This run uses the IHP SG13G2 PDK with a modified .lib file. The gates' delay, capacitance and power values were changed, so the results differ from those of the original IHP SG13G2. The other PDK files (.lef, .gds, wire RC) are unchanged.

[src/rtl/golden_nonce_queue.sv]
// Golden-nonce FIFO between the hash match detect and the serial transmitter.
// Hits that arrive while the transmitter is busy are queued; a guard window covers busy-rise lag.
module golden_nonce_queue #(
   parameter int unsigned DEPTH         = 8,
   parameter int unsigned ADDR_W        = 3,
   parameter int unsigned GUARD         = 2,
   parameter bit          FLUSH_ON_LOAD = 1'b1
) (
   input  logic              clk_i,
   input  logic              reset_i,
   input  logic              hit_valid_i,
   input  logic [31:0]       hit_nonce_i,
   input  logic              work_load_i,
   input  logic              tx_busy_i,
   output logic              tx_send_o,
   output logic [31:0]       tx_word_o,
   output logic [ADDR_W:0]   count_o,
   output logic              overflow_o,
   output logic [7:0]        dropped_cnt_o
);

   typedef enum logic [1:0] {StIdle, StGuardWait, StDrain} state_e;

   localparam logic [ADDR_W:0] CntFull   = (ADDR_W + 1)'(DEPTH);
   localparam logic [3:0]      GuardInit = 4'(GUARD);

   state_e              state_q, state_d;
   logic [3:0]          guard_q, guard_d;
   logic [ADDR_W-1:0]   rd_ptr_q, rd_ptr_d;
   logic [ADDR_W-1:0]   wr_ptr_q, wr_ptr_d;
   logic [ADDR_W:0]     count_q, count_d;
   logic                tx_send_q, tx_send_d;
   logic [31:0]         tx_word_q, tx_word_d;
   logic                overflow_q, overflow_d;
   logic [7:0]          dropped_q, dropped_d;
   logic [31:0]         mem_q [DEPTH];

   logic pop;
   logic push;
   logic drop;
   logic flush;

   // State register, including all queue bookkeeping.
   always_ff @(posedge clk_i) begin
      if (reset_i) begin
         state_q    <= StIdle;
         guard_q    <= '0;
         rd_ptr_q   <= '0;
         wr_ptr_q   <= '0;
         count_q    <= '0;
         tx_send_q  <= 1'b0;
         tx_word_q  <= '0;
         overflow_q <= 1'b0;
         dropped_q  <= '0;
      end else begin
         state_q    <= state_d;
         guard_q    <= guard_d;
         rd_ptr_q   <= rd_ptr_d;
         wr_ptr_q   <= wr_ptr_d;
         count_q    <= count_d;
         tx_send_q  <= tx_send_d;
         tx_word_q  <= tx_word_d;
         overflow_q <= overflow_d;
         dropped_q  <= dropped_d;
      end
   end

   // Storage needs no reset: entries are only read behind a nonzero count.
   always_ff @(posedge clk_i) begin
      if (push) begin
         mem_q[wr_ptr_q] <= hit_nonce_i;
      end
   end

   // Next-state logic for the send FSM.
   always_comb begin
      state_d = state_q;
      guard_d = guard_q;
      unique case (state_q)
         StIdle: begin
            if (pop) begin
               state_d = StGuardWait;
               guard_d = GuardInit;
            end
         end
         StGuardWait: begin
            if (guard_q <= 4'd1) begin
               state_d = StDrain;
            end else begin
               guard_d = guard_q - 4'd1;
            end
         end
         StDrain: begin
            if (!tx_busy_i) begin
               state_d = StIdle;
            end
         end
         default: state_d = StIdle;
      endcase
   end

   // Output logic: send strobe and captured head word.
   always_comb begin
      pop       = (state_q == StIdle) && (count_q != '0) && !tx_busy_i;
      tx_send_d = pop;
      tx_word_d = pop ? mem_q[rd_ptr_q] : tx_word_q;
   end

   // Queue pointers, occupancy and drop accounting.
   always_comb begin
      flush = FLUSH_ON_LOAD && work_load_i;
      // A pop frees a slot in the same cycle, so a full queue still accepts.
      push  = hit_valid_i && !flush && ((count_q != CntFull) || pop);
      drop  = hit_valid_i && !flush && (count_q == CntFull) && !pop;

      wr_ptr_d = push ? wr_ptr_q + ADDR_W'(1) : wr_ptr_q;

      if (flush) begin
         rd_ptr_d = wr_ptr_q;
      end else if (pop) begin
         rd_ptr_d = rd_ptr_q + ADDR_W'(1);
      end else begin
         rd_ptr_d = rd_ptr_q;
      end

      if (flush) begin
         count_d = '0;
      end else if (push && !pop) begin
         count_d = count_q + (ADDR_W + 1)'(1);
      end else if (pop && !push) begin
         count_d = count_q - (ADDR_W + 1)'(1);
      end else begin
         count_d = count_q;
      end

      overflow_d = overflow_q | drop;
      dropped_d  = (drop && (dropped_q != 8'hff)) ? dropped_q + 8'd1 : dropped_q;
   end

   assign tx_send_o     = tx_send_q;
   assign tx_word_o     = tx_word_q;
   assign count_o       = count_q;
   assign overflow_o    = overflow_q;
   assign dropped_cnt_o = dropped_q;

endmodule

[config.mk]
export PLATFORM = ihp-sg13g2
export DESIGN_NAME = golden_nonce_queue
export DESIGN_NICKNAME = d
export VERILOG_FILES = /design/src/rtl/golden_nonce_queue.sv
export SDC_FILE = /design/constraint.sdc
export NUM_CORES = 1
export LEC_CHECK = 0
export ABC_AREA = 1
export BUFFER_PORTS_ARGS = -buffer_cell sg13g2_buf_2
export CORE_MARGIN = 20
export CORE_UTILIZATION = 45
export CTS_CLUSTER_SIZE = 6
export DETAILED_ROUTE_END_ITERATION = 8
export LIB_FILES = /design/modified/sg13g2_stdcell_typ_1p20V_25C.lib
export PLACE_DENSITY = 0.75
export SLEW_MARGIN = 20
export SYNTH_ARGS = -nofsm -noshare
export SYNTH_HDL_FRONTEND = slang
export SYNTH_SLANG_ARGS = --single-unit
[constraint.sdc]
create_clock -name clk_i -period 1.4 [get_ports clk_i]
set_input_delay 0.07 -clock clk_i [delete_from_list [all_inputs] [get_ports clk_i]]
set_output_delay 0.07 -clock clk_i [all_outputs]
set_load 0.005 [all_outputs]
[ihp-sg13g2_excerpts/config.mk]
# Excerpt of ihp-sg13g2/config.mk
# The design's config.mk overrides what is set with ?=.
export DONT_USE_CELLS += \
sg13g2_lgcp_1 \
sg13g2_sighold \
sg13g2_slgcp_1 \
sg13g2_dfrbp_2
export CORE_MARGIN ?= 17.5
export PLACE_DENSITY ?= 0.65
export MIN_ROUTING_LAYER    ?= Metal2
export MAX_ROUTING_LAYER    ?= Metal5
[ihp-sg13g2_excerpts/tech.lef]
# Excerpt of ihp-sg13g2/lef/sg13g2_tech.lef
LAYER Metal2
  TYPE ROUTING ;
  DIRECTION VERTICAL ;
  PITCH 0.48 ;
  WIDTH 0.20 ;
END Metal2
LAYER Metal3
  TYPE ROUTING ;
  DIRECTION HORIZONTAL ;
  PITCH 0.42 ;
  WIDTH 0.20 ;
END Metal3
LAYER Metal4
  TYPE ROUTING ;
  DIRECTION VERTICAL ;
  PITCH 0.48 ;
  WIDTH 0.20 ;
END Metal4
LAYER Metal5
  TYPE ROUTING ;
  DIRECTION HORIZONTAL ;
  PITCH 0.42 ;
  WIDTH 0.20 ;
END Metal5
# Excerpt of ihp-sg13g2/lef/sg13g2_stdcell.lef
SITE CoreSite
  CLASS CORE ;
  SIZE 0.48 BY 3.78 ;
END CoreSite
[ihp-sg13g2_excerpts/setRC.tcl]
# Excerpt of ihp-sg13g2/setRC.tcl
# kohm/um and pF/um, for estimates until the routed wires are extracted.
set_layer_rc -layer Metal2 -resistance 2.53519E-03 -capacitance 1.69121E-04
set_layer_rc -layer Metal3 -resistance 1.54329E-03 -capacitance 1.82832E-04
set_layer_rc -layer Metal4 -resistance 6.31424E-04 -capacitance 1.66454E-04
set_layer_rc -layer Metal5 -resistance 6.84051E-04 -capacitance 8.57431E-05
set_wire_rc -signal -resistance 2.07259E-03 -capacitance 1.73072E-04
set_wire_rc -clock -resistance 2.48603E-03 -capacitance 1.44812E-04
[ihp-sg13g2_excerpts/modified/cells.lib]
/* modified .lib (not the original values) */
/* Excerpt of the modified library that the flow read. It holds, for a selection of cell families,
   the type with the most total area after synthesis (run 1). It also covers part of the worst setup
   path after synthesis (run 1). Some of that path's arcs have their delay table, with only the
   index points near the path's slews and loads. Further tables are examples, with their first few
   index points only. Other cells, attributes and tables are omitted. */
/* /design/modified/sg13g2_stdcell_typ_1p20V_25C.lib (modified) */
library (sg13g2_stdcell_typ_1p20V_25C) {
  delay_model : table_lookup;
  capacitive_load_unit (1,pf);
  leakage_power_unit : "1pW";
  time_unit : "1ns";
  voltage_unit : "1V";
  nom_voltage : 1.2;
  power_lut_template (POWER_7x7ds1) {
    variable_1 : input_transition_time;
    variable_2 : total_output_net_capacitance;
  }
  lu_table_template (TIMING_DELAY_7x7ds1) {
    variable_1 : input_net_transition;
    variable_2 : total_output_net_capacitance;
  }
  power_lut_template (passive_POWER_7x1ds1) {
    variable_1 : input_transition_time;
  }
  cell (sg13g2_a21oi_1) {
    area : 9.072;
    cell_leakage_power : 82.4234;
    pin (Y) {
      direction : "output";
      function : "!((A1*A2)+B1)";
      timing () {
        related_pin : "A1";
        timing_sense : negative_unate;
        timing_type : combinational;
        cell_fall (TIMING_DELAY_7x7ds1) {
          index_1 ("0.0186, 0.0966");
          index_2 ("0.001, 0.0234");
          values ( \
            "0.0319846, 0.108764", \
            "0.0555924, 0.142792" \
          );
        }
      }
    }
    pin (A1) {
      direction : "input";
      capacitance : 0.00337559;
    }
    pin (A2) {
      direction : "input";
      capacitance : 0.00341543;
    }
    pin (B1) {
      direction : "input";
      capacitance : 0.00322368;
    }
  }
  cell (sg13g2_buf_2) {
    area : 9.072;
    cell_leakage_power : 156.129;
    pin (X) {
      direction : "output";
      function : "A";
    }
    pin (A) {
      direction : "input";
      capacitance : 0.00293357;
    }
  }
  cell (sg13g2_buf_8) {
    area : 23.5872;
    pin (X) {
      direction : "output";
      function : "A";
      timing () {
        related_pin : "A";
        timing_sense : positive_unate;
        timing_type : combinational;
        cell_rise (TIMING_DELAY_7x7ds1) {
          index_1 ("0.0966, 0.174");
          index_2 ("0.001, 0.1872");
          values ( \
            "0.0758796, 0.135833", \
            "0.0958036, 0.157347" \
          );
        }
      }
    }
    pin (A) {
      direction : "input";
      capacitance : 0.00959367;
    }
  }
  cell (sg13g2_dfrbpq_1) {
    area : 48.9888;
    cell_leakage_power : 444.149;
    pin (Q) {
      direction : "output";
      function : "IQ";
      timing () {
        related_pin : "CLK";
        timing_sense : non_unate;
        timing_type : rising_edge;
        cell_fall (TIMING_DELAY_7x7ds1) {
          index_1 ("0.0186, 0.0966");
          index_2 ("0.001, 0.0234, 0.039");
          values ( \
            "0.140399, 0.190297, 0.221795", \
            "0.174624, 0.224636, 0.256259" \
          );
        }
      }
    }
    pin (CLK) {
      direction : "input";
      capacitance : 0.00332362;
      internal_power () {
        rise_power (passive_POWER_7x1ds1) {
          index_1 ("0.0186, 0.0966");
          values ( \
            "0.0149132, 0.0143917" \
          );
        }
      }
    }
    pin (D) {
      direction : "input";
      capacitance : 0.00170354;
    }
    pin (RESET_B) {
      direction : "input";
      capacitance : 0.00610399;
    }
    ff (IQ,IQN) {
      clear : "RESET_B'";
      clocked_on : "CLK";
      next_state : "D";
    }
  }
  cell (sg13g2_inv_1) {
    area : 5.4432;
    cell_leakage_power : 56.7029;
    pin (Y) {
      direction : "output";
      function : "!(A)";
      timing () {
        related_pin : "A";
        timing_sense : negative_unate;
        timing_type : combinational;
        cell_fall (TIMING_DELAY_7x7ds1) {
          index_1 ("0.0186, 0.0966, 0.174");
          index_2 ("0.001, 0.0234");
          values ( \
            "0.0268431, 0.0974001", \
            "0.0535737, 0.159098", \
            "0.0680492, 0.205058" \
          );
        }
      }
    }
    pin (A) {
      direction : "input";
      capacitance : 0.00358431;
    }
  }
  cell (sg13g2_mux2_1) {
    area : 18.144;
    cell_leakage_power : 197.071;
    pin (X) {
      direction : "output";
      function : "(!S*A0)+(S*A1)";
      timing () {
        related_pin : "A0";
        timing_sense : positive_unate;
        timing_type : combinational;
        cell_rise (TIMING_DELAY_7x7ds1) {
          index_1 ("0.0186, 0.0966");
          index_2 ("0.001, 0.0234, 0.039");
          values ( \
            "0.0769849, 0.1458, 0.189055", \
            "0.111591, 0.18073, 0.22408" \
          );
        }
      }
    }
    pin (A0) {
      direction : "input";
      capacitance : 0.00339227;
    }
    pin (A1) {
      direction : "input";
      capacitance : 0.00351922;
    }
    pin (S) {
      direction : "input";
      capacitance : 0.00616138;
    }
  }
  cell (sg13g2_nand2_1) {
    area : 7.2576;
    cell_leakage_power : 70.6837;
    pin (Y) {
      direction : "output";
      function : "!(A*B)";
      internal_power () {
        related_pin : "B";
        rise_power (POWER_7x7ds1) {
          index_1 ("0.0186, 0.0966");
          index_2 ("0.001, 0.0234");
          values ( \
            "0.00147698, 0.00158869", \
            "0.00136147, 0.00148561" \
          );
        }
      }
    }
    pin (A) {
      direction : "input";
      capacitance : 0.0026262;
    }
    pin (B) {
      direction : "input";
      capacitance : 0.00271009;
    }
  }
  cell (sg13g2_nand2_2) {
    area : 10.8864;
    pin (Y) {
      direction : "output";
      function : "!(A*B)";
      timing () {
        related_pin : "A";
        timing_sense : negative_unate;
        timing_type : combinational;
        cell_fall (TIMING_DELAY_7x7ds1) {
          index_1 ("0.0186, 0.0966");
          index_2 ("0.001, 0.0468");
          values ( \
            "0.0224848, 0.104074", \
            "0.039418, 0.137607" \
          );
        }
      }
    }
    pin (A) {
      direction : "input";
      capacitance : 0.00508837;
    }
    pin (B) {
      direction : "input";
      capacitance : 0.00519895;
    }
  }
  cell (sg13g2_nor2_1) {
    area : 7.2576;
    cell_leakage_power : 89.5574;
    pin (Y) {
      direction : "output";
      function : "!(A+B)";
    }
    pin (A) {
      direction : "input";
      capacitance : 0.00392248;
    }
    pin (B) {
      direction : "input";
      capacitance : 0.00376559;
    }
  }
  cell (sg13g2_nor2_2) {
    area : 10.8864;
    pin (Y) {
      direction : "output";
      function : "!(A+B)";
      timing () {
        related_pin : "A";
        timing_sense : negative_unate;
        timing_type : combinational;
        cell_rise (TIMING_DELAY_7x7ds1) {
          index_1 ("0.0186, 0.0966");
          index_2 ("0.001, 0.0234");
          values ( \
            "0.0409704, 0.110451", \
            "0.0652372, 0.142374" \
          );
        }
      }
    }
    pin (A) {
      direction : "input";
      capacitance : 0.00748628;
    }
    pin (B) {
      direction : "input";
      capacitance : 0.00722957;
    }
  }
  cell (sg13g2_o21ai_1) {
    area : 9.072;
    cell_leakage_power : 84.8488;
    pin (Y) {
      direction : "output";
      function : "!((A1+A2)*B1)";
      timing () {
        related_pin : "A1";
        timing_sense : negative_unate;
        timing_type : combinational;
        cell_rise (TIMING_DELAY_7x7ds1) {
          index_1 ("0.0186, 0.0966");
          index_2 ("0.001, 0.0234, 0.039");
          values ( \
            "0.05481, 0.183374, 0.271407", \
            "0.0781856, 0.209946, 0.298211" \
          );
        }
      }
      internal_power () {
        related_pin : "B1";
        rise_power (POWER_7x7ds1) {
          index_1 ("0.0186, 0.0966, 0.174");
          index_2 ("0.001, 0.0234");
          values ( \
            "0.00144996, 0.00188966", \
            "0.00131865, 0.00168758", \
            "0.0014456, 0.00156373" \
          );
        }
      }
    }
    pin (A1) {
      direction : "input";
      capacitance : 0.00333783;
    }
    pin (A2) {
      direction : "input";
      capacitance : 0.00330719;
    }
    pin (B1) {
      direction : "input";
      capacitance : 0.00317753;
    }
  }
  cell (sg13g2_or2_2) {
    area : 10.8864;
    cell_leakage_power : 218.555;
    pin (X) {
      direction : "output";
      function : "(A+B)";
      timing () {
        related_pin : "B";
        timing_sense : positive_unate;
        timing_type : combinational;
        cell_fall (TIMING_DELAY_7x7ds1) {
          index_1 ("0.0186, 0.0966");
          index_2 ("0.001, 0.0468, 0.078");
          values ( \
            "0.159918, 0.269896, 0.322438", \
            "0.207983, 0.318304, 0.37128" \
          );
        }
      }
    }
    pin (A) {
      direction : "input";
      capacitance : 0.00275082;
    }
    pin (B) {
      direction : "input";
      capacitance : 0.00255767;
    }
  }
  cell (sg13g2_tiehi) {
    area : 7.2576;
    cell_leakage_power : 52.2595;
    pin (L_HI) {
      direction : "output";
      function : "1";
    }
  }
  cell (sg13g2_xnor2_1) {
    area : 14.5152;
    cell_leakage_power : 124.651;
    pin (Y) {
      direction : "output";
      function : "!(A^B)";
      timing () {
        related_pin : "A";
        timing_sense : non_unate;
        timing_type : combinational;
        cell_rise (TIMING_DELAY_7x7ds1) {
          index_1 ("0.0186, 0.0966");
          index_2 ("0.001, 0.0234");
          values ( \
            "0.0712589, 0.244204", \
            "0.107339, 0.286344" \
          );
        }
      }
    }
    pin (A) {
      direction : "input";
      capacitance : 0.00522826;
    }
    pin (B) {
      direction : "input";
      capacitance : 0.00473213;
    }
  }
}
# results with the modified .lib
=== Cells and area after synthesis (run 1), for the excerpt's cell types ===
{| class="wikitable"
|+ Instances and area
! library cell !! count !! area of all instances (µm²)
|-
| dfrbpq_1 || 314 || 15382.5
|-
| o21ai_1 || 380 || 3447.4
|-
| nand2_1 || 315 || 2286.1
|-
| inv_1 || 133 || 723.9
|-
| a21oi_1 || 73 || 662.3
|-
| buf_2 || 59 || 535.2
|-
| buf_8 || 11 || 259.5
|-
| mux2_1 || 12 || 217.7
|-
| nor2_1 || 20 || 145.2
|-
| nand2_2 || 8 || 87.1
|-
| nor2_2 || 8 || 87.1
|-
| xnor2_1 || 2 || 29.0
|-
| or2_2 || 1 || 10.9
|-
| tiehi || 1 || 7.3
|-
| types not in the excerpt (16) || 279 || 2688.9
|-
| total || 1616 || 26570.0
|}

=== Worst setup path after synthesis (run 1), arc by arc ===
No wires, ideal clock.

* Kind: reg2reg
* Clock arrival at the launching flip-flop: 0.0000 ns

{| class="wikitable"
|+ Arcs
! library cell !! pins !! edges !! input transition (ns) !! fanout !! load (pF) !! cell delay (ns) !! output arrival (ns)
|-
| dfrbpq_1 || CLK to Q || rise to fall || 0.0000 || 4 || 0.0181 || 0.1703 || 0.1703
|-
| nor2_2 || A to Y || fall to rise || 0.0578 || 1 || 0.0064 || 0.0710 || 0.2413
|-
| a21oi_2 || A1 to Y || rise to fall || 0.0517 || 4 || 0.0144 || 0.0632 || 0.3045
|-
| a21oi_2 || A1 to Y || fall to rise || 0.0529 || 2 || 0.0240 || 0.1001 || 0.4045
|-
| buf_8 || A to X || rise to rise || 0.1023 || 10 || 0.0304 || 0.0868 || 0.4914
|-
| nand2_2 || A to Y || rise to fall || 0.0261 || 4 || 0.0103 || 0.0410 || 0.5324
|-
| or2_2 || B to X || fall to fall || 0.0356 || 3 || 0.0103 || 0.1927 || 0.7251
|-
| nand2_2 || A to Y || fall to rise || 0.0618 || 2 || 0.0065 || 0.0326 || 0.7577
|-
| inv_1 || A to Y || rise to fall || 0.0265 || 1 || 0.0034 || 0.0375 || 0.7952
|-
| a21oi_1 || A1 to Y || fall to rise || 0.0254 || 1 || 0.0033 || 0.0510 || 0.8462
|-
| a21oi_1 || A1 to Y || rise to fall || 0.0473 || 1 || 0.0017 || 0.0432 || 0.8895
|}

* Arrival: 0.8895 ns
* Required time: 1.2897 ns
* Slack: 0.4003 ns

# results with the modified .lib
==> flow_metrics.env, run 1 <==
export IMPL_relSlewSlack=0.842
export IMPL_drv_fanout=0
export IMPL_p_per_area_nw_per_um2=904
export IMPL_cp_startpoint="state_q[1]"
export IMPL_taps=0
export IMPL_tightest_slew_ns=0.395
export IMPL_yosysSeqAreaShare=0.579
export IMPL_nets=2179
export IMPL_coreArea_um2=57700
export IMPL_antennaDiodeCount=0
export IMPL_drive_gt1_frac=0.0993
export IMPL_fin_hold_ws_ns=0.0311
export IMPL_fin_crit_sh=0.918
export IMPL_firstDrtPassIters=5
export IMPL_area_delta_synth_final_pct=22.8
export IMPL_fill_cells=3079
export IMPL_arrival_ns=1.43
export IMPL_drv_cap=0
export IMPL_antenna_found_initial=0
export IMPL_num_vias=12200
export IMPL_cts_tree="built"
export IMPL_syn_inst=1616
export IMPL_grt_max_degree=9
export IMPL_clk_pin_slew_ns=0.02
export IMPL_finish_utilization=0.565
export IMPL_htreeDepth=3
export IMPL_fin_cells=2144
export IMPL_ir_drop_v=0.0155
export IMPL_fin_skew_ns=0.00882
export IMPL_cp_start_kind="flip-flop"
export IMPL_leakagePower_nw=1560
export IMPL_worst_setup_path_type="reg2reg"
export IMPL_synth_top_cells_by_count="o21ai_1 (380), nand2_1 (315), dfrbpq_1 (314)"
export IMPL_start_util=0.460
export IMPL_syn_area_per_cell_um2=16.4
export IMPL_place_ws_ns=0.0903
export IMPL_synth_cell_types=30
export IMPL_path_max_fanout=8
export IMPL_cts_buffers=62
export IMPL_post_dp_cell_area_um2=29800
export IMPL_fmax_ghz=0.778
export IMPL_period_minus_slack_ns=1.29
export IMPL_grt_pass1_wl_um=82500
export IMPL_finalSetupTns_ns=0
export IMPL_routed_wl_um=53100
export IMPL_cts_buffer_depth=3
export IMPL_drc=0
export IMPL_die_area_um2=80100
export IMPL_fin_area_um2=32600
export IMPL_rr_worst_depth=9
export IMPL_endpoint_kind="flip-flop"
export IMPL_grt_pass1_vias=12200
export IMPL_hold_violations=0
export IMPL_finalWorstSetupSlack_ns=0.114
export IMPL_dp_hpwl_um=39600
export IMPL_r2r_slack_ns=0.11
export IMPL_cts_sinks=314
export IMPL_synth_seq_cells=314
export IMPL_final_max_slew_violation_count=0
export IMPL_fp_dieW_um=283
export IMPL_io_buffers=82
export IMPL_grt_overflow_total=0
export IMPL_synth_top_cell_by_area="dfrbpq_1"
export IMPL_via_per_inst=5.67
export IMPL_routedWlPerCell_um=24.8
export IMPL_p_total_mw=29.5
export IMPL_setup_viol=0
export IMPL_ys_top_cells_by_area="dfrbpq_1 (58%), o21ai_1 (13%), nand2_1 (8.6%)"
export IMPL_r2r_start="state_q[1]"
export IMPL_cp_required_ns=1.54
export IMPL_dp_cells=2071
export IMPL_status="finished, final reports clean"
export IMPL_clockRootBuffer="buf_8"
export IMPL_std_cell_rows=63
export IMPL_r2r_end="mem_q[3][31]"
export IMPL_syn_area_um2=26600
export IMPL_io_pins=83
export IMPL_place_gp_congestion=0.488
export IMPL_drt_iter0_drc=633
export IMPL_synth_top_area_frac=0.579
export IMPL_ant_nets=0
export IMPL_hold_start="work_load_i"
export IMPL_synth_main_ff_cell="dfrbpq_1"
export IMPL_die_h_um=283
export IMPL_yosysMostFrequentCell="o21ai_1"
export IMPL_rsz0062_at_grt="false"
export IMPL_min_to="rd_ptr_q[0]"
export IMPL_clk_latency_ns=0.27
export IMPL_whs_path_depth=3
export IMPL_grt_usage=0.0860
export IMPL_yosys_warnings=1
export IMPL_hp_class="in2reg"
[sequential cells by signal, indices dropped and copies added, names as in the netlist]
| signal | cells |
|---|---|
| overflow_o | 1 |
| mem_q | 256 |
| dropped_cnt_o | 8 |
| guard_q | 4 |
| count_o | 4 |
| tx_word_o | 32 |
| rd_ptr_q | 3 |
| state_q | 2 |
| wr_ptr_q | 3 |
| tx_send_o | 1 |
[report_power, final]
| part | switching [mW] | total, mW | internal [mW] |
|---|---|---|---|
| Combinational | 0.998 | 1.55 | 0.555 |
| Clock | 3.21 | 9.72 | 6.51 |
| Sequential | 0.287 | 18.2 | 17.9 |
| Total | 4.50 | 29.5 | 25.0 |
[critical path: stages, from the launching register on]
cell and delay, ns:
dfrbpq_1 0.19, nor2_2 0.08, a21oi_2 0.08, a21oi_2 0.17
inv_4 0.08, nor3_2 0.15, nand2_1 0.09, buf_1 0.11
buf_1 0.13, o21ai_1 0.11
[repair_timing]
item / CTS / global route
gates resized for setup: 0 / 2
setup buffers: 0 / 5
hold buffers: 2 / 0
endpoints found under the setup margin: 0 / 19
hold endpoints to repair: 5 / 0
[metal layers]
layer / global-route usage / share of wire / vias up / wire [um]
Metal1: - / - / 6332 / -
Metal4: 0.000214 / 0.029 / 0 / 1560
Metal5: 0 / 0 / - / 0
Metal3: 0.135 / 0.43 / 292 / 23000
Metal2: 0.217 / 0.54 / 5526 / 28600
[placed cells by master, fill, tap and decap left out, drive strengths merged]
cell,synthesis,routed
a21oi,77,77
nand2b,108,108
nor2,28,28
nor3,4,4
dfrbpq,314,314
nor2b,4,4
nand4,26,26
a22oi,2,2
a221oi,11,11
nand2,323,323
mux2,12,12
or2,1,1
o21ai,380,380
nand3b,1,1
xnor2,2,2
tiehi,1,314
buf,111,323
xor2,1,1
dlygate4sd3,0,2
nand3,65,65
inv,145,146
[layout make-up]
type | instances | area, um^2 | share of cell area
inverters | 145 | 833 | 0.0255
tie cells | 314 | 2280 | 0.0698
multi-input cells | 1045 | 9190 | 0.282
flip-flops and latches | 314 | 15400 | 0.471
repair buffers | 260 | 2180 | 0.0668
clock buffers | 65 | 2750 | 0.0844
clock inverters | 1 | 10.9 | 0.000334
[cells by family after synthesis]
kind of cell / after synthesis / share of synthesized area
flops: 314 / 0.579
simple gates: 560 / 0.172
mux: 12 / 0.00819
xor+xnor: 3 / 0.00164
compound gates: 470 / 0.164
other cells: 1 / 0.000273
buf+inv: 256 / 0.0749
[worst max path at each step]
stage	endpoint	slack, ns	cells after the start
finish	mem_q[3][31]	0.11	9
floorplan	count_o[2]	0.40	10
global route	mem_q[3][31]	0.02	9
global placement	tx_word_o[9]	0.11	9
detailed placement	tx_word_o[0]	0.09	9
CTS	tx_word_o[0]	0.08	9
No activity file was read; power rests on OpenSTA's default activity.
==> run 2, diff against run 1 <==
--- a/config.mk
+++ b/config.mk
@@ -7,12 +7,14 @@
 export LEC_CHECK = 0
 export ABC_AREA = 1
 export BUFFER_PORTS_ARGS = -buffer_cell sg13g2_buf_2
+export CELL_PAD_IN_SITES_DETAIL_PLACEMENT = 1
+export CELL_PAD_IN_SITES_GLOBAL_PLACEMENT = 1
 export CORE_MARGIN = 20
 export CORE_UTILIZATION = 45
 export CTS_CLUSTER_SIZE = 6
 export DETAILED_ROUTE_END_ITERATION = 8
 export LIB_FILES = /design/modified/sg13g2_stdcell_typ_1p20V_25C.lib
-export PLACE_DENSITY = 0.75
+export PLACE_DENSITY = 0.87
 export SLEW_MARGIN = 20
 export SYNTH_ARGS = -nofsm -noshare
 export SYNTH_HDL_FRONTEND = slang
# results with the modified .lib
==> flow_metrics.env, run 2 (same netlist as run 1, synthesis figures left out) <==
export IMPL_p_per_area_nw_per_um2=908
export IMPL_finalWorstSetupSlack_ns=0.0386
export IMPL_fin_hold_ws_ns=0.0507
export IMPL_drv_fanout=0
export IMPL_drv_cap=0
export IMPL_cts_sinks=314
export IMPL_finalSetupTns_ns=0
export IMPL_place_ws_ns=-0.00312
export IMPL_drive_gt1_frac=0.111
export IMPL_combPwrFrac=0.056
export IMPL_whs_path_depth=3
export IMPL_slowest_delay_ns=0.19
export IMPL_cts_buffer_depth=3
export IMPL_path_max_fanout=8
export IMPL_area_delta_synth_final_pct=23.5
export IMPL_fp_dieW_um=283
export IMPL_antenna_found_initial=0
export IMPL_critPathMostFrequentCell="buf_2"
export IMPL_slowest_stage="dfrbpq_1"
export IMPL_ant_nets=0
export IMPL_grt_max_degree=9
export IMPL_power_switching_mw=4.76
export IMPL_num_vias=12700
export IMPL_rr_worst_depth=8
export IMPL_cts_tree="built"
export IMPL_post_dp_cell_area_um2=29900
export IMPL_ir_drop_v=0.0203
export IMPL_setup_viol=0
export IMPL_intPower_mw=25.0
export IMPL_dp_hpwl_um=43800
export IMPL_io_pins=83
export IMPL_fin_skew_ns=0.0158
export IMPL_fin_area_um2=32800
export IMPL_die_h_um=283
export IMPL_final_common_cell="o21ai_1"
export IMPL_dp_cells=2078
export IMPL_crit_family="buffers and inverters"
export IMPL_cts_buffers=62
export IMPL_endpoint_kind="flip-flop"
export IMPL_period_minus_slack_ns=1.36
export IMPL_via_per_inst=5.90
export IMPL_htreeDepth=3
export IMPL_worst_setup_path_type="reg2reg"
export IMPL_tightest_slew_ns=0.341
export IMPL_clk_pin_slew_ns=0.02
export IMPL_p_sw_frac=0.160
export IMPL_drt_iter0_drc=875
export IMPL_start_util=0.460
export IMPL_clockRootBuffer="buf_8"
export IMPL_grt_pass1_wl_um=94600
export IMPL_routedWlPerCell_um=30.0
export IMPL_cp_start_kind="flip-flop"
export IMPL_antennaDiodeCount=0
export IMPL_grt_overflow_total=0
export IMPL_io_buffers=82
export IMPL_coreArea_um2=57700
export IMPL_firstDrtPassIters=4
export IMPL_top_register="mem_q"
export IMPL_drc=0
export IMPL_largest_register_ffs=256
export IMPL_crit_cells=8
export IMPL_clk_latency_ns=0.28
export IMPL_fin_crit_sh=0.972
export IMPL_p_seq_frac=0.613
export IMPL_path_cells="nor2_2 -> a21oi_2 -> a21oi_2 -> buf_2 -> nand3_1 -> buf_2 -> buf_2 -> o21ai_1"
export IMPL_arrival_ns=1.48
export IMPL_rsz0062_at_grt="true"
export IMPL_finish_utilization=0.568
export IMPL_final_max_slew_violation_count=0
export IMPL_final_cell_mix="o21ai_1 (380), nand2_1 (314), tiehi (314)"
export IMPL_relSlewSlack=0.864
export IMPL_grt_pass1_vias=13100
export IMPL_grt_usage=0.0998
export IMPL_place_gp_congestion=0.486
export IMPL_taps=0
export IMPL_hold_violations=0
export IMPL_nets=2191
export IMPL_cp_required_ns=1.52
export IMPL_die_area_um2=80100
export IMPL_fin_cells=2156
export IMPL_fmax_ghz=0.735
export IMPL_hp_class="in2reg"
export IMPL_leakagePower_nw=1340
export IMPL_routed_wl_um=64600
export IMPL_std_cell_rows=63
export IMPL_p_total_mw=29.8
export IMPL_p_clk_frac=0.331
export IMPL_fill_cells=3864
export IMPL_status="finished, final reports clean"
export IMPL_cp_buffers_inverters=3
==> run 2: what timing repair did <==
action | 4_1_cts | 5_1_grt
gates resized for setup | 0 | 12
pin swaps | 0 | 3
setup buffers | 3 | 7
hold endpoints to repair | 6 | 0
gates cloned | 0 | 0
setup endpoints to repair | 13 | 120
hold buffers | 2 | 0
==> run 2: tightest hold or removal path: stages <==
cell,delay [ns]
buf_2,0.10
inv_4,0.07
a21oi_1,0.06
==> run 2: power groups by stage <==
stage / registers, mW / clock network [mW] / logic (mW)
final: 18.3 / 9.85 / 1.66
after global routing: 18.3 / 10.2 / 1.88
after CTS: 18.3 / 9.83 / 1.62
after detailed placement: 18.3 / 0 / 1.57
after global placement: 18.3 / 0 / 1.47
after floorplan: 18.2 / 0 / 1.08
==> run 2: worst paths after layout <==
check	end	startpoint	slack [ns]
worst max-delay path	mem_q[6][6]	state_q[1]	0.04
worst min register to register	mem_q[6][0]	mem_q[6][0]	0.25
worst min-delay path	rd_ptr_q[0]	work_load_i	0.05
worst max register to register	mem_q[6][6]	state_q[1]	0.04
==> run 2: final cells by class <==
| cell class | instances | area, um^2 | share of cell area |
|---|---|---|---|
| clock inverters | 1 | 10.9 | 0.000332 |
| flip-flops and latches | 314 | 15400 | 0.469 |
| multi-input cells | 1045 | 9190 | 0.280 |
| clock buffers | 65 | 2750 | 0.0839 |
| tie cells | 314 | 2280 | 0.0695 |
| repair buffers | 272 | 2350 | 0.0716 |
| inverters | 145 | 836 | 0.0255 |
==> run 2: metal layers <==
| layer | vias up | wire, um | global-route usage | share of wire |
|---|---|---|---|---|
| Metal1 | 6359 | - | - | - |
| Metal2 | 5998 | 35300 | 0.262 | 0.55 |
| Metal3 | 358 | 26300 | 0.147 | 0.41 |
| Metal4 | 2 | 3050 | 0.00300 | 0.047 |
| Metal5 | - | 40 | 0 | 0.00062 |
==> run 3, diff against run 2 <==
==> constraint.sdc (replaced) <==
create_clock -name clk_i -period 1.4 [get_ports clk_i]
set_input_delay 0.28 -clock clk_i [delete_from_list [all_inputs] [get_ports clk_i]]
set_output_delay 0.28 -clock clk_i [all_outputs]
set_load 0.005 [all_outputs]
# results with the modified .lib
==> flow_metrics.env, run 3 (same netlist as run 1, synthesis figures left out) <==
export IMPL_status="finished, final reports clean"
export IMPL_power_switching_mw=4.70
export IMPL_final_max_slew_violation_count=0
export IMPL_final_common_cell="o21ai_1"
export IMPL_antenna_found_initial=0
export IMPL_place_gp_congestion=0.488
export IMPL_fin_crit_sh=0.922
export IMPL_fp_dieW_um=283
export IMPL_fmax_ghz=0.775
export IMPL_leakagePower_nw=1340
export IMPL_top_register="mem_q"
export IMPL_place_ws_ns=0.0399
export IMPL_grt_max_degree=9
export IMPL_p_sw_frac=0.158
export IMPL_r2r_start="count_o[0]"
export IMPL_combPwrFrac=0.056
export IMPL_io_pins=83
export IMPL_p_per_area_nw_per_um2=902
export IMPL_cp_required_ns=1.55
export IMPL_ant_nets=0
export IMPL_drive_gt1_frac=0.116
export IMPL_clk_pin_slew_ns=0.02
export IMPL_path_max_fanout=8
export IMPL_cts_tree="built"
export IMPL_num_vias=12700
export IMPL_drt_iter0_drc=702
export IMPL_hold_violations=0
export IMPL_drc=0
export IMPL_nets=2187
export IMPL_period_minus_slack_ns=1.29
export IMPL_std_cell_rows=63
export IMPL_drv_fanout=0
export IMPL_rr_worst_depth=9
export IMPL_p_seq_frac=0.614
export IMPL_ir_drop_v=0.0277
export IMPL_routedWlPerCell_um=29.6
export IMPL_r2r_end="mem_q[5][20]"
export IMPL_r2r_slack_ns=0.11
export IMPL_p_clk_frac=0.330
export IMPL_clockRootBuffer="buf_8"
export IMPL_hp_class="in2reg"
export IMPL_grt_overflow_total=0
export IMPL_finalSetupTns_ns=0
export IMPL_grt_pass1_vias=13300
export IMPL_taps=0
export IMPL_crit_path_end="mem_q[5][20]"
export IMPL_finalWorstSetupSlack_ns=0.110
export IMPL_cp_startpoint="count_o[0]"
export IMPL_intPower_mw=25.0
export IMPL_relSlewSlack=0.872
export IMPL_coreArea_um2=57700
export IMPL_cts_buffers=62
export IMPL_routed_wl_um=63800
export IMPL_firstDrtPassIters=5
export IMPL_cts_buffer_depth=3
export IMPL_cp_start_kind="flip-flop"
export IMPL_final_cell_mix="o21ai_1 (380), nand2_1 (315), dfrbpq_1 (314), tiehi (314), inv_1 (133)"
export IMPL_dp_hpwl_um=44000
export IMPL_cts_sinks=314
export IMPL_die_area_um2=80100
export IMPL_area_delta_synth_final_pct=24.0
export IMPL_fin_skew_ns=0.00794
export IMPL_via_per_inst=5.90
export IMPL_fin_hold_ws_ns=0.174
export IMPL_die_h_um=283
export IMPL_io_buffers=82
export IMPL_arrival_ns=1.44
export IMPL_largest_register_ffs=256
export IMPL_endpoint_kind="flip-flop"
export IMPL_setup_viol=0
export IMPL_clk_latency_ns=0.27
export IMPL_start_util=0.460
export IMPL_grt_pass1_wl_um=97600
export IMPL_worst_setup_path_type="reg2reg"
export IMPL_htreeDepth=3
export IMPL_drv_cap=0
export IMPL_grt_usage=0.103
export IMPL_tightest_slew_ns=0.320
export IMPL_antennaDiodeCount=0
-- run 3: cell types whose count changed in the layout (fill, tap and decap cells not counted) --
cell,change
buf_2,-6
buf_8,+10
inv_4,-1
buf_4,+8
dlygate4sd3_1,-2
dfrbpq_1,+1
nand2_2,-1
buf_1,-14
dfrbpq_2,-1
inv_2,+1
nand2_1,+1
-- run 3: through the flow --
| step | std cells | total power, mW | area (um^2) | utilization |
|---|---|---|---|---|
| finish | 2152 | 29.7 | 33000 | 0.571 |
| CTS | 2151 | 29.7 | 32900 | 0.571 |
| detailed placement | 2085 | 19.9 | 30200 | 0.523 |
| global placement | 2085 | 19.8 | 30200 | 0.523 |
| floorplan | 1929 | 19.3 | 28800 | - |
| global route | 2152 | 30.4 | 33000 | 0.571 |
-- run 3: final cells by class --
cell class	count	area [um^2]
fillers	3844	24800
flip-flops and latches	314	15400
multi-input cells	1045	9190
clock buffers	65	2750
repair buffers	268	2510
tie cells	314	2280
inverters	145	833
clock inverters	1	10.9
-- run 3: how the worst min path moves through the flow --
stage               cells past startpoint  slack (ns)          from      endpoint
floorplan                               2        0.23  mem_q[3][23]  mem_q[3][23]
global placement                        2        0.24  mem_q[7][20]  mem_q[7][20]
detailed placement                      2        0.24  mem_q[2][26]  mem_q[2][26]
CTS                                     3        0.15     tx_busy_i    state_q[1]
global route                            2        0.15       reset_i   rd_ptr_q[1]
finish                                  2        0.17       reset_i   rd_ptr_q[1]
-- run 3: critical path, cell delays in order (launching register included) --
cell and delay [ns]:
dfrbpq_1 0.23, nor3_2 0.17, a21oi_2 0.14, buf_2 0.12, nand3_1 0.05, buf_4 0.09
buf_4 0.10, buf_1 0.14, nand2_1 0.07, o21ai_1 0.04
-- run 3: metal layers --
metal	vias to the layer above	wire length, um	GRT usage
Metal5	-	31	0
Metal4	2	2430	0.00493
Metal3	337	25900	0.151
Metal2	5993	35400	0.270
Metal1	6374	-	-
-- run 3: power by group through the flow --
stage	logic [mW]	clock network, mW	registers, mW
CTS	1.64	9.83	18.3
finish	1.67	9.80	18.3
floorplan	1.08	0	18.2
global route	1.88	10.2	18.3
detailed placement	1.58	0	18.3
global placement	1.49	0	18.3
-- run 3: timing repair --
action	in CTS	in global routing
endpoints found under the hold margin	0	0
endpoints found under the setup margin	0	30
resized for setup	0	3
hold buffers	0	0
setup buffers	0	1
